<file path="src/rtl/counter_pkg.sv">
// -----------------------------------------------------------------------------
// counter_pkg
// Shared types and helpers for the FIR control counters.
//   cnt_width(n) : bits needed to index n states ($clog2), used for the count
//                  width (n = MAX_COUNT) and modulus width (n = MAX_COUNT+1).
//   cnt_dir_e    : step direction decoded from the inc/dec strobes.
// -----------------------------------------------------------------------------
package counter_pkg;

  function automatic int cnt_width(input int n);
    return $clog2(n);
  endfunction

  typedef enum logic [1:0] {
    CNT_HOLD = 2'd0,
    CNT_UP   = 2'd1,
    CNT_DOWN = 2'd2
  } cnt_dir_e;

endpackage

</file>
<file path="src/rtl/mod_counter_ctl.sv">
// -----------------------------------------------------------------------------
// mod_counter_ctl
// Run-time programmable modulo counter used by the FIR controller for tap,
// coefficient-address and pipeline-drain sequencing.
//
// Ports
//   clk       in   clock
//   reset     in   asynchronous active-high reset
//   clear     in   sync: count <- 0, latch modulus
//   load      in   sync: count <- load_val (range checked), latch modulus
//   load_val  in   [CW] parallel load value
//   modulus   in   [MW] requested modulus, 1..MAX_COUNT (others -> MAX_COUNT)
//   inc/dec   in   step up / down (both high = hold)
//   sat_mode  in   0 = wrap at boundaries, 1 = saturate
//   count     out  [CW] current count
//   co        out  count == modulus-1 (combinational)
//   zero      out  count == 0 (combinational)
//   wrap      out  one-cycle pulse aligned with the wrapped count value
//   load_err  out  one-cycle pulse aligned with a clamped load
//
// MAX_COUNT must be >= 2.
// -----------------------------------------------------------------------------
module mod_counter_ctl
  import counter_pkg::*;
#(
  parameter  int MAX_COUNT = 64,
  localparam int CW        = cnt_width(MAX_COUNT),
  localparam int MW        = cnt_width(MAX_COUNT + 1)
) (
  input  logic          clk,
  input  logic          reset,
  input  logic          clear,
  input  logic          load,
  input  logic [CW-1:0] load_val,
  input  logic [MW-1:0] modulus,
  input  logic          inc,
  input  logic          dec,
  input  logic          sat_mode,
  output logic [CW-1:0] count,
  output logic          co,
  output logic          zero,
  output logic          wrap,
  output logic          load_err
);

  localparam logic [MW-1:0] MOD_MAX = MW'(MAX_COUNT);
  localparam logic [MW-1:0] MOD_ONE = MW'(1);

  logic [CW-1:0] count_q, count_d;
  logic [MW-1:0] mod_q,   mod_d;
  logic          wrap_q,  wrap_d;
  logic          lerr_q,  lerr_d;

  cnt_dir_e      dir;
  logic [MW-1:0] mod_sel;    // sanitised modulus request
  logic [MW-1:0] count_ext;  // count widened to modulus width for compares
  logic [MW-1:0] top_val;    // mod_q - 1, at modulus width
  logic          at_top;
  logic          at_zero;

  // Illegal requests (0 or above MAX_COUNT) fall back to the full range so a
  // stray modulus never produces a zero-length loop.
  assign mod_sel = ((modulus == '0) || (modulus > MOD_MAX)) ? MOD_MAX : modulus;

  // Compares are done at MW bits; at CW bits a power-of-two MAX_COUNT would
  // alias mod_q == MAX_COUNT onto zero.
  assign count_ext = MW'(count_q);
  assign top_val   = mod_q - MOD_ONE;
  assign at_top    = (count_ext == top_val);
  assign at_zero   = (count_q == '0);

  always_comb begin
    unique case ({inc, dec})
      2'b10:   dir = CNT_UP;
      2'b01:   dir = CNT_DOWN;
      default: dir = CNT_HOLD;
    endcase
  end

  // Next state: clear > load > single-step. Pulses default low so they last
  // exactly one cycle and can never overlap.
  always_comb begin
    count_d = count_q;
    mod_d   = mod_q;
    wrap_d  = 1'b0;
    lerr_d  = 1'b0;
    if (clear) begin
      mod_d   = mod_sel;
      count_d = '0;
    end else if (load) begin
      mod_d = mod_sel;
      if (MW'(load_val) < mod_sel) begin
        count_d = load_val;
      end else begin
        // Out-of-range load clamps to the top of the new range.
        count_d = CW'(mod_sel - MOD_ONE);
        lerr_d  = 1'b1;
      end
    end else begin
      unique case (dir)
        CNT_UP: begin
          if (!at_top) begin
            count_d = count_q + CW'(1);
          end else if (!sat_mode) begin
            count_d = '0;
            wrap_d  = 1'b1;
          end
        end
        CNT_DOWN: begin
          if (!at_zero) begin
            count_d = count_q - CW'(1);
          end else if (!sat_mode) begin
            count_d = CW'(top_val);
            wrap_d  = 1'b1;
          end
        end
        default: ;
      endcase
    end
  end

  always_ff @(posedge clk or posedge reset) begin
    if (reset) begin
      count_q <= '0;
      mod_q   <= MOD_MAX;
      wrap_q  <= 1'b0;
      lerr_q  <= 1'b0;
    end else begin
      count_q <= count_d;
      mod_q   <= mod_d;
      wrap_q  <= wrap_d;
      lerr_q  <= lerr_d;
    end
  end

  assign count    = count_q;
  assign co       = at_top;
  assign zero     = at_zero;
  assign wrap     = wrap_q;
  assign load_err = lerr_q;

endmodule
</file>
<file path="config.mk">
export PLATFORM = ihp-sg13g2
export DESIGN_NAME = mod_counter_ctl
export DESIGN_NICKNAME = d
export VERILOG_FILES = /design/src/rtl/counter_pkg.sv /design/src/rtl/mod_counter_ctl.sv
export SDC_FILE = /design/constraint.sdc
export NUM_CORES = 1
export LEC_CHECK = 0
export ABC_AREA = 0
export BUFFER_PORTS_ARGS = -buffer_cell sg13g2_buf_4
export CAP_MARGIN = 20
export CORE_MARGIN = 20
export CORE_UTILIZATION = 50
export CTS_CLUSTER_DIAMETER = 60
export DETAILED_ROUTE_END_ITERATION = 10
export GPL_ROUTABILITY_DRIVEN = 0
export PLACE_DENSITY = 0.84
export SYNTH_ARGS = -nofsm -noshare
export SYNTH_HDL_FRONTEND = slang
export SYNTH_SLANG_ARGS = --single-unit
</file>
<file path="constraint.sdc">
create_clock -name clk -period 2.17 [get_ports clk]
set_clock_uncertainty 0.15 [all_clocks]
set_input_delay 0.434 -clock clk [delete_from_list [all_inputs] [get_ports clk]]
set_output_delay 0.434 -clock clk [all_outputs]
set_load 0.02 [all_outputs]
</file>
* Word level (Yosys, flattened, before mapping)
Cells that the tools add are included.
Word-level totals: output and inout port bits 10, register bits after elaboration 15, input port bits 20, logic and storage cells 44
Operators by class: eq/ne operators 7, reductions and logical operators 6, $add $sub $neg 4, order comparisons 2, mux-type cells 21
Operators with widths (count):
- $mux W6 | 7
- $mux W7 | 3
- $pmux W6 S2 | 1
- $sub A6 B1 Y6 const B | 2
- $ne A5 B5 Y1 const B | 2
- $mux W1 | 8
- $eq A6 B7 Y1 | 1
- $gt A7 B7 Y1 const B | 1
- $logic_not A7 Y1 | 1
- $lt A6 B7 Y1 | 1
- $sub A7 B1 Y7 const B | 1
- $add A6 B1 Y6 const B | 1
- $logic_not A6 Y1 | 1
- $eq A2 B1 Y1 const B | 2
- $eq A2 B2 Y1 const B | 2
- $pmux W2 S2 | 1
- $reduce_bool A4 Y1 | 1
- $reduce_and A3 Y1 | 1
- $pmux W1 S2 | 1
- $reduce_bool A2 Y1 | 1
- $logic_or A1 B1 Y1 | 1

* Longest topological paths before layout
Gate-level depths: netlist (run 1).
word-level depth 7, gate-level depth with buffers 9, depth with buffers taken out 7

* Least setup slack after synthesis (run 1)
OpenSTA, ideal clock, no wires.
path kind input to register, from input port modulus[0], to register count_q[0], in the netlist count[0], stages 7, required time 1.900 ns, path slack 0.473 ns, setup time 0.120 ns, arrival 1.427 ns, buffers on the path 0, cell sequence nor4_1 > and2_1 > a21oi_1 > nand3_1 > mux2_1 > a22oi_1 > and4_1
Between the ends: longest elaborated chain between the ends 7, elaborated cells between the ends (all ways) 9, those cells by class add/sub (1); order compare (2); mux (4); reduce/logical (2)
RTL lines:
- start, declared | line mod_counter_ctl.sv:35 | input logic [MW-1:0] modulus,
- $gt A7 B7 Y1 or $logic_not A7 Y1 (tied branches) | line mod_counter_ctl.sv:63 | assign mod_sel = ((modulus == '0) || (modulus > MOD_MAX)) ? MOD_MAX : modulus;
- $logic_or A1 B1 Y1 | line mod_counter_ctl.sv:63
- $mux W7 * | line mod_counter_ctl.sv:63
- $sub A6 B1 Y6 or $lt A6 B7 Y1 (tied branches) | line mod_counter_ctl.sv:96, mod_counter_ctl.sv:92
- $mux W6 * | line mod_counter_ctl.sv:92 | if (MW'(load_val) < mod_sel) begin
- $mux W6 * | line mod_counter_ctl.sv:90 | end else if (load) begin
- $mux W6 * | line mod_counter_ctl.sv:87 | if (clear) begin
- end signal, assigned | line mod_counter_ctl.sv:129 | count_q <= count_d;
- end, declared | line mod_counter_ctl.sv:49 | logic [CW-1:0] count_q, count_d;
Mark *: on every way between the ends. The rest lies on a longest branch, timed or not. A chain may end at the register's enable or synchronous reset.

* Worst setup path after layout (run 1)
from register mod_q[0], to output port co
Between the ends: longest elaborated chain between the ends 2
RTL lines:
- start, declared | line mod_counter_ctl.sv:50 | logic [MW-1:0] mod_q, mod_d;
- start signal, assigned | line mod_counter_ctl.sv:130 | mod_q <= mod_d;
- $sub A7 B1 Y7 | line mod_counter_ctl.sv:68 | assign top_val = mod_q - MOD_ONE;
- $eq A6 B7 Y1 | line mod_counter_ctl.sv:69 | assign at_top = (count_ext == top_val);
- end, declared | line mod_counter_ctl.sv:40 | output logic co,
No other way between the ends.

==> flow_metrics.py, run 1 <==
metrics = {
    "finish": {
        "postLayoutCoreUtil_pct": 62.91,
        "seqCellArea_um2": 734.8,
        "nets": 252,
        "drive_gt1_share_pct": 17.75,
        "layout_commonest_cell": "buf_4",
        "fill_cells": 268,
        "design_area_um2": 3041,
        "final_cell_mix": "buf_4, o21ai_1, nand2b_1",
        "multi_input_area_um2": 1695,
        "areaGrowthSynthToFinish_pct": 19.80,
        "stdcell_count": 231,
        "n_antenna_cell": 0,
    },
    "setup_path": {
        "rrSetupSlack_ns": 0.29,
        "end_kind": "output port",
        "required_ns": 1.59,
        "worstRegToRegCells": 8,
        "rr_endpoint": "count[5]",
        "arrival_ns": 1.39,
        "start_kind": "flop",
        "critPathKind": "flop to output port",
        "cp_max_fo": 8,
        "timing.rr.start": "mod_q[0]",
    },
    "timing": {
        "final-max-slew-violation-count": 0,
        "fin_ws_ns": 0.1973,
        "setup_violations": 0,
        "drv_fanout": 0,
        "tns_ns": 0,
        "whs_ns": 0.1954,
        "fmax_mhz": 506.9,
        "min_period_ns": 1.973,
        "hold_viol": 0,
        "slew_headroom_pct": 88.65,
        "min_period_over_period_pct": 90.91,
        "tightest_slew_ns": 0.2845,
        "rsz0062_at_grt": "no",
    },
    "global_routing": {
        "antenna_found_initial": 0,
        "first_global_vias": 1482,
        "grt_overflow_total": 0,
        "grt_usage_pct": 6.293,
        "grt_pass1_wl_mm": 8.676,
        "grt_start_max_net_pins": 9,
    },
    "pwr": {
        "power_mw": 0.8005,
        "ir_worst_vdd_mv": 1.533,
        "power.density_nw_per_um2": 263.2,
        "p_leak_nw": 128.1,
    },
    "clocking": {
        "cts_tree": "done",
        "h-tree-depth": 2,
        "cts_buffers": 5,
        "cts_setup_buffers": 0,
        "clk_latency_ns": 0.19,
        "clockBufferDepth": 2,
        "path_clk_slew_ns": 0.04,
        "cts_hold_buffers": 0,
        "cts_resized": 0,
        "cts-root-buf": "buf_4",
        "cts.sinks": 15,
    },
    "synth": {
        "synth_cell_type_count": 33,
        "syn_area_um2": 2538,
        "synth.avg_cell_area_um2": 13.15,
        "ys.flop_type": "dfrbpq_1",
        "synth_warnings": 1,
        "netlist_instances": 193,
        "seq_area_frac_synth_pct": 28.95,
        "syn_nets": 213,
        "synth_seq_cells": 15,
    },
    "routing": {
        "dr.first_iter.drc_count": 106,
        "wire_per_inst_um": 23.33,
        "firstDrtPassIters": 4,
        "detail-route-antenna-nets": 0,
        "viasPerCell": 6.165,
        "drcViolationCount": 0,
        "vias": 1424,
        "postRouteWirelength_mm": 5.389,
    },
    "floorplanning": {
        "io-pin-count": 30,
        "taps": 0,
        "start_util_pct": 52.52,
        "rows": 18,
        "die_x_um": 111.3,
        "die_height_um": 111.3,
        "dieArea_um2": 12380,
        "core_um2": 4834,
    },
    "placed_design": {
        "dp_hpwl_mm": 4.405,
        "dp_worst_setup_slack_ns": 0.2772,
        "dpl_cell_area_um2": 2963,
        "portBuffers": 29,
        "place_inst": 225,
    },
    "outcome": {
        "status": "completed",
    },
    "min_path": {
        "hold_path_class": "flop to flop",
        "hp-start": "mod_q[5]",
        "min_to": "mod_q[5]",
        "min_path_cells": 1,
    },
    "job": {
        "maxCapViolations": 0,
    },
}
synth_stat cells (5+ instances only):
library cell   n  area share [%]
nor2_1         9             2.6
nand2b_1      17             6.1
and2_1         5             1.8
a22oi_1        5             2.1
xnor2_1        7             4.0
nor3_1        12             4.3
inv_1         10             2.1
nand2_1       13             3.7
o21ai_1       23             8.2
a21oi_1       12             4.3
dfrbpq_1      15              29
nor2b_1       13             4.6
a221oi_1      10             5.7
xor2_1         5             2.9
worst max-delay path by stage:
stage	from	endpoint	slack, ns
floorplan	modulus[0]	count[0]	0.47
global placement	modulus[0]	count[0]	0.32
detailed placement	modulus[0]	count[0]	0.28
CTS	mod_q[0]	co	0.22
global route	mod_q[0]	co	0.12
finish	mod_q[0]	co	0.20
sequential cells by signal (all words and copies together) (netlist names):
| name | flops |
|---|---|
| wrap | 1 |
| load_err | 1 |
| count | 6 |
| mod_q | 7 |
metal layers:
layer	track usage (%)	routed length [um]	part of all wire [%]	vias to the layer above
Metal1	-	-	-	785
Metal2	16.35	2818	52	609
Metal3	9.667	2465	46	30
Metal5	0	0	0	-
Metal4	0.03931	105	1.9	0
layout make-up:
class                      count  share of cell area, %
clock buffer                   5                  2.387
clock inverter                 1                 0.1790
inverter                      10                  1.790
multi-input combinational    163                  55.73
sequential                    15                  24.16
timing repair buffer          37                  15.75
critical path: stages, from the launching register on:
cell and delay [ns]:
dfrbpq_1 0.27, nor4_2 0.26, nand2b_2 0.12, mux2_1 0.18, nor3_2 0.21, buf_4 0.17
power breakdown:
| part | internal (mW) | switching, mW | total (mW) |
|---|---|---|---|
| logic | 0.105 | 0.119 | 0.224 |
| clock network | 0.0856 | 0.0660 | 0.152 |
| registers | 0.402 | 0.0224 | 0.425 |
| total | 0.593 | 0.208 | 0.800 |
logic make-up (layout without fill, tap and decap cells):
logic type      after synthesis  in the layout  share of synthesized area [%]
flops                        15             15                          28.95
compound gates               55             55                          22.94
simple gates                 92             92                          34.10
buf+inv                      15             53                          4.289
xor+xnor                     12             12                          6.863
mux                           4              4                          2.859
Power figures use the tool's default switching activity.
==> inputs of run 2 (changes only) <==
--- a/config.mk
+++ b/config.mk
@@ -7,13 +7,12 @@
 export LEC_CHECK = 0
 export ABC_AREA = 0
 export BUFFER_PORTS_ARGS = -buffer_cell sg13g2_buf_4
-export CAP_MARGIN = 20
 export CORE_MARGIN = 20
-export CORE_UTILIZATION = 50
+export CORE_UTILIZATION = 30
 export CTS_CLUSTER_DIAMETER = 60
 export DETAILED_ROUTE_END_ITERATION = 10
 export GPL_ROUTABILITY_DRIVEN = 0
-export PLACE_DENSITY = 0.84
+export PLACE_DENSITY = 0.59
 export SYNTH_ARGS = -nofsm -noshare
 export SYNTH_HDL_FRONTEND = slang
 export SYNTH_SLANG_ARGS = --single-unit
==> run 2 against run 1 <==
  * Sequential power is essentially flat
  * Clock power is essentially flat
  * Power increased by 0.50%
  * Wire length is 6.1% higher
  * Critical endpoint unchanged
  * Setup slack worse by 0.056 ns
  * Utilization decreased by 25 points
  * Highest routed layer unchanged
  * Critical path depth is the same
==> flow_metrics.py, run 2 (synthesis gave the netlist of run 1 again) <==
metrics = {
    "finish": {
        "drive_gt1_share_pct": 17.67,
        "seqCellArea_um2": 734.8,
        "nets": 253,
        "postLayoutCoreUtil_pct": 38.24,
        "layout_commonest_cell": "buf_4",
        "n_antenna_cell": 0,
        "areaGrowthSynthToFinish_pct": 20.09,
        "final_cell_mix": "buf_4, o21ai_1, nand2b_1",
        "largest_reg_flops": 7,
        "multi_input_area_um2": 1695,
        "largest-register": "mod_q",
        "fill_cells": 537,
    },
    "clocking": {
        "path_clk_slew_ns": 0.04,
        "cts_resized": 0,
        "h-tree-depth": 2,
        "cts_setup_buffers": 0,
        "cts-root-buf": "buf_4",
        "cts_tree": "done",
        "clockBufferDepth": 2,
        "cts_buffers": 5,
        "cts.sinks": 15,
        "clk_latency_ns": 0.18,
        "cts_hold_buffers": 0,
    },
    "pwr": {
        "ir_worst_vdd_mv": 1.602,
        "p_leak_nw": 320.8,
        "power.density_nw_per_um2": 263.9,
    },
    "floorplanning": {
        "core_um2": 7971,
        "die_x_um": 132.0,
        "taps": 0,
        "start_util_pct": 31.85,
        "io-pin-count": 30,
        "die_height_um": 132.0,
        "rows": 23,
        "dieArea_um2": 17420,
    },
    "setup_path": {
        "setup.worst_path.start": "mod_q[0]",
        "slowest_delay_ns": 0.29,
        "start_kind": "flop",
        "critPathSlowestCell": "nor3_1",
        "end_kind": "output port",
        "critPathKind": "flop to output port",
        "arrival_ns": 1.44,
        "cp_max_fo": 8,
        "required_ns": 1.59,
        "critical_path.cell_chain": "nor3_1 -> xor2_1 -> a221oi_1 -> nor3_2 -> buf_4",
        "timing.rr.start": "mod_q[0]",
        "rr_endpoint": "count[3]",
        "rrSetupSlack_ns": 0.23,
        "worstRegToRegCells": 8,
    },
    "routing": {
        "postRouteWirelength_mm": 5.716,
        "wl_metal4_um": 98,
        "vias": 1474,
        "dr.first_iter.drc_count": 59,
        "firstDrtPassIters": 4,
        "wire_per_inst_um": 24.64,
        "route.metal3.wl_mm": 2.890,
        "viasPerCell": 6.353,
        "drcViolationCount": 0,
        "wl_metal2_mm": 2.727,
        "detail-route-antenna-nets": 0,
    },
    "timing": {
        "rsz0062_at_grt": "no",
        "tns_ns": 0,
        "drv_fanout": 0,
        "final-max-slew-violation-count": 0,
        "hold_viol": 0,
        "tightest_slew_ns": 0.3104,
        "min_period_over_period_pct": 93.49,
        "fmax_mhz": 492.9,
        "min_period_ns": 2.029,
        "slew_headroom_pct": 87.62,
        "setup_violations": 0,
    },
    "min_path": {
        "min_to": "mod_q[6]",
        "hold_path_class": "flop to flop",
        "min_path_cells": 1,
        "hp-start": "mod_q[6]",
    },
    "placed_design": {
        "portBuffers": 29,
        "dp_hpwl_mm": 4.687,
    },
    "global_routing": {
        "first_global_vias": 1543,
        "grt_pass1_wl_mm": 9.172,
        "grt_overflow_total": 0,
        "antenna_found_initial": 0,
        "grt_start_max_net_pins": 9,
        "grt_usage_pct": 4.646,
    },
    "outcome": {
        "status": "completed",
    },
    "job": {
        "maxCapViolations": 0,
    },
}
[run 2: cell types whose count changed in the layout (fill, tap and decap cells not counted), sizes merged]
cell / before / now
buf: 42 / 43
[run 2: worst max path at each step]
| stage | cells after the start | end |
|---|---|---|
| after floorplan | 7 | count[0] |
| after global placement | 8 | count[0] |
| after detailed placement | 8 | count[0] |
| after CTS | 5 | co |
| after global routing | 5 | co |
| final | 5 | co |
[run 2: area by class of cell]
type / instances / share of cell area [%]
Clock buffer: 5 / 2.381
Clock inverter: 1 / 0.1786
Inverter: 10 / 1.786
Multi-Input combinational cell: 163 / 55.60
Sequential cell: 15 / 24.11
Timing Repair Buffer: 38 / 15.95
[run 2: worst max-delay path: cells and delay by family, from the launching register on]
family | cells | cell delay [ns]
buffers and inverters | 1 | 0.17
DFF | 1 | 0.25
and+or+nand+nor | 2 | 0.50
AOI/OAI and AO/OA | 1 | 0.16
xor gates and xnor gates | 1 | 0.17
[run 2: routing by layer]
metal / share of wire (%) / track usage, %
Metal2: 48 / 10.42
Metal3: 51 / 8.375
Metal5: 0 / 0
Metal4: 1.7 / 0
[run 2: per-stage QoR]
| stage | area (um2) | cells | power, mW | hold slack (ns) | setup WS [ns] |
|---|---|---|---|---|---|
| floorplan | 2538 | 193 | 0.5682 | 0.1497 | 0.4733 |
| global placement | 2970 | 226 | 0.6540 | 0.1829 | 0.3049 |
| detailed placement | 2970 | 226 | 0.6552 | 0.1809 | 0.2419 |
| CTS | 3048 | 232 | 0.8110 | 0.1919 | 0.1765 |
| global route | 3048 | 232 | 0.8478 | 0.1977 | 0.07709 |
| finish | 3048 | 232 | 0.8044 | 0.1872 | 0.1412 |
[run 2: power by group]
part	total, mW	switching, mW	internal (mW)
Sequential	0.426	0.0240	0.402
Combinational	0.226	0.120	0.106
Clock	0.152	0.0663	0.0857
Total	0.804	0.210	0.594
==> inputs of run 3 (changes only) <==
--- a/config.mk
+++ b/config.mk
@@ -7,7 +7,6 @@
 export LEC_CHECK = 0
 export ABC_AREA = 0
 export BUFFER_PORTS_ARGS = -buffer_cell sg13g2_buf_4
-export CORE_MARGIN = 20
 export CORE_UTILIZATION = 30
 export CTS_CLUSTER_DIAMETER = 60
 export DETAILED_ROUTE_END_ITERATION = 10
==> run 3 against run 2 <==
  * Hold slack hardly changed
  * Sequential cell count unchanged
  * Utilization unchanged
  * Final cell count stayed put
  * Count of clock-buffer cells in the layout unchanged
  * Critical path depth unchanged
  * Die area is 7.4% lower
  * Via count decreased by 1.4%
  * Combinational power about the same
  * First-iteration DRC count is 3.4% higher
  * Sequential share of layout area stayed put
  * Maximum frequency is 3.6% higher
  * Critical endpoint unchanged
  * Largest cell class unchanged
==> flow_metrics.py, run 3 (synthesis gave the netlist of run 1 again) <==
metrics = {
    "routing": {
        "wl_metal4_um": 94,
        "route.metal3.wl_mm": 2.819,
        "vias": 1454,
        "wl_metal2_mm": 2.687,
        "viasPerCell": 6.267,
        "drcViolationCount": 0,
        "dr.first_iter.drc_count": 61,
        "postRouteWirelength_mm": 5.601,
        "detail-route-antenna-nets": 0,
        "wire_per_inst_um": 24.14,
        "firstDrtPassIters": 4,
    },
    "finish": {
        "nets": 253,
        "multi_input_area_um2": 1695,
        "fill_cells": 526,
        "seqCellArea_um2": 734.8,
        "drive_gt1_share_pct": 17.67,
        "largest_reg_flops": 7,
        "final_cell_mix": "buf_4, o21ai_1, nand2b_1",
        "largest-register": "mod_q",
        "areaGrowthSynthToFinish_pct": 20.09,
        "layout_commonest_cell": "buf_4",
        "n_antenna_cell": 0,
    },
    "timing": {
        "hold_viol": 0,
        "final-max-slew-violation-count": 0,
        "min_period_ns": 1.959,
        "whs_ns": 0.1869,
        "slew_headroom_pct": 89.36,
        "drv_fanout": 0,
        "tns_ns": 0,
        "min_period_over_period_pct": 90.26,
        "fmax_mhz": 510.6,
        "rsz0062_at_grt": "no",
        "setup_violations": 0,
        "tightest_slew_ns": 0.2667,
    },
    "floorplanning": {
        "io-pin-count": 30,
        "rows": 23,
        "taps": 0,
        "start_util_pct": 31.85,
        "die_x_um": 127.0,
        "core_um2": 7971,
        "die_height_um": 127.0,
        "dieArea_um2": 16130,
    },
    "global_routing": {
        "grt_usage_pct": 4.974,
        "grt_overflow_total": 0,
        "antenna_found_initial": 0,
        "first_global_vias": 1490,
        "grt_pass1_wl_mm": 8.942,
        "grt_start_max_net_pins": 9,
    },
    "clocking": {
        "clockBufferDepth": 2,
        "cts_setup_buffers": 0,
        "clk_latency_ns": 0.18,
        "cts_tree": "done",
        "cts_hold_buffers": 0,
        "cts-root-buf": "buf_4",
        "cts.sinks": 15,
        "cts_resized": 0,
        "path_clk_slew_ns": 0.04,
        "h-tree-depth": 2,
        "cts_buffers": 5,
    },
    "pwr": {
        "p_int_mw": 0.5939,
        "swShare_pct": 25.95,
        "p_seq_share_pct": 52.9,
        "power.density_nw_per_um2": 263.3,
        "p_sw_mw": 0.2083,
        "combPwrFrac_pct": 28.2,
        "p_leak_nw": 320.8,
        "pwr-share-clk_pct": 18.8,
        "ir_worst_vdd_mv": 1.365,
    },
    "setup_path": {
        "start_kind": "flop",
        "required_ns": 1.59,
        "end_kind": "output port",
        "cp_max_fo": 8,
        "critPathKind": "flop to output port",
        "arrival_ns": 1.37,
    },
    "job": {
        "maxCapViolations": 0,
    },
    "outcome": {
        "status": "completed",
    },
    "min_path": {
        "hold_path_class": "flop to flop",
    },
    "placed_design": {
        "dp_hpwl_mm": 4.608,
        "portBuffers": 29,
    },
}
[run 3: cell counts in the layout (fill, tap and decap cells not counted)]
Identical to the previous run, type by type.
[run 3: layout make-up]
cell class	instances	share of cell area [%]
multi-input combinational	163	55.60
sequential	15	24.11
timing repair buffer	38	15.95
clock buffer	5	2.381
inverter	10	1.786
clock inverter	1	0.1786
[run 3: path summary, 6_finish.rpt]
path / from / to / slack [ns] / depth (start not counted)
worst min register to register: count[3] / count[3] / 0.19 / 2
max in group asynchronous: reset / wrap / 1.07 / 3
worst min-delay path: count[3] / count[3] / 0.19 / 2
worst max-delay path: mod_q[0] / co / 0.21 / 5
min in group asynchronous: reset / mod_q[1] / 0.47 / 2
worst max register to register: mod_q[0] / count[5] / 0.32 / 8
[run 3: stage by stage]
stage	instances	worst slack [ns]	power [mW]	util [%]	instance area, um2
2_1_floorplan	193	0.4733	0.5682	-	2538
3_3_place_gp	226	0.3048	0.6534	37.26	2970
3_5_place_dp	226	0.2738	0.6542	37.26	2970
4_1_cts	232	0.2070	0.8058	38.24	3048
5_1_grt	232	0.09962	0.8483	38.24	3048
6_report	232	0.2114	0.8025	38.24	3048
[run 3: power groups by stage]
stage	Clock (mW)	Combinational, mW	Sequential, mW
2_1_floorplan	0	0.136	0.433
3_3_place_gp	0	0.225	0.428
3_5_place_dp	0	0.226	0.428
4_1_cts	0.154	0.227	0.425
5_1_grt	0.170	0.250	0.428
6_report	0.151	0.227	0.425
[run 3: per-layer routing]
metal	GRT usage, %	vias up	share of wire (%)
Metal1	-	781	-
Metal2	11.45	651	48
Metal4	0	0	1.7
Metal5	0	-	0
Metal3	8.721	22	50
[run 3: worst max-delay path: stages (launching register included)]
cell	delay (ns)
dfrbpq_1	0.25
nor3_1	0.25
xor2_1	0.17
a221oi_1	0.15
nor3_2	0.20
buf_4	0.17
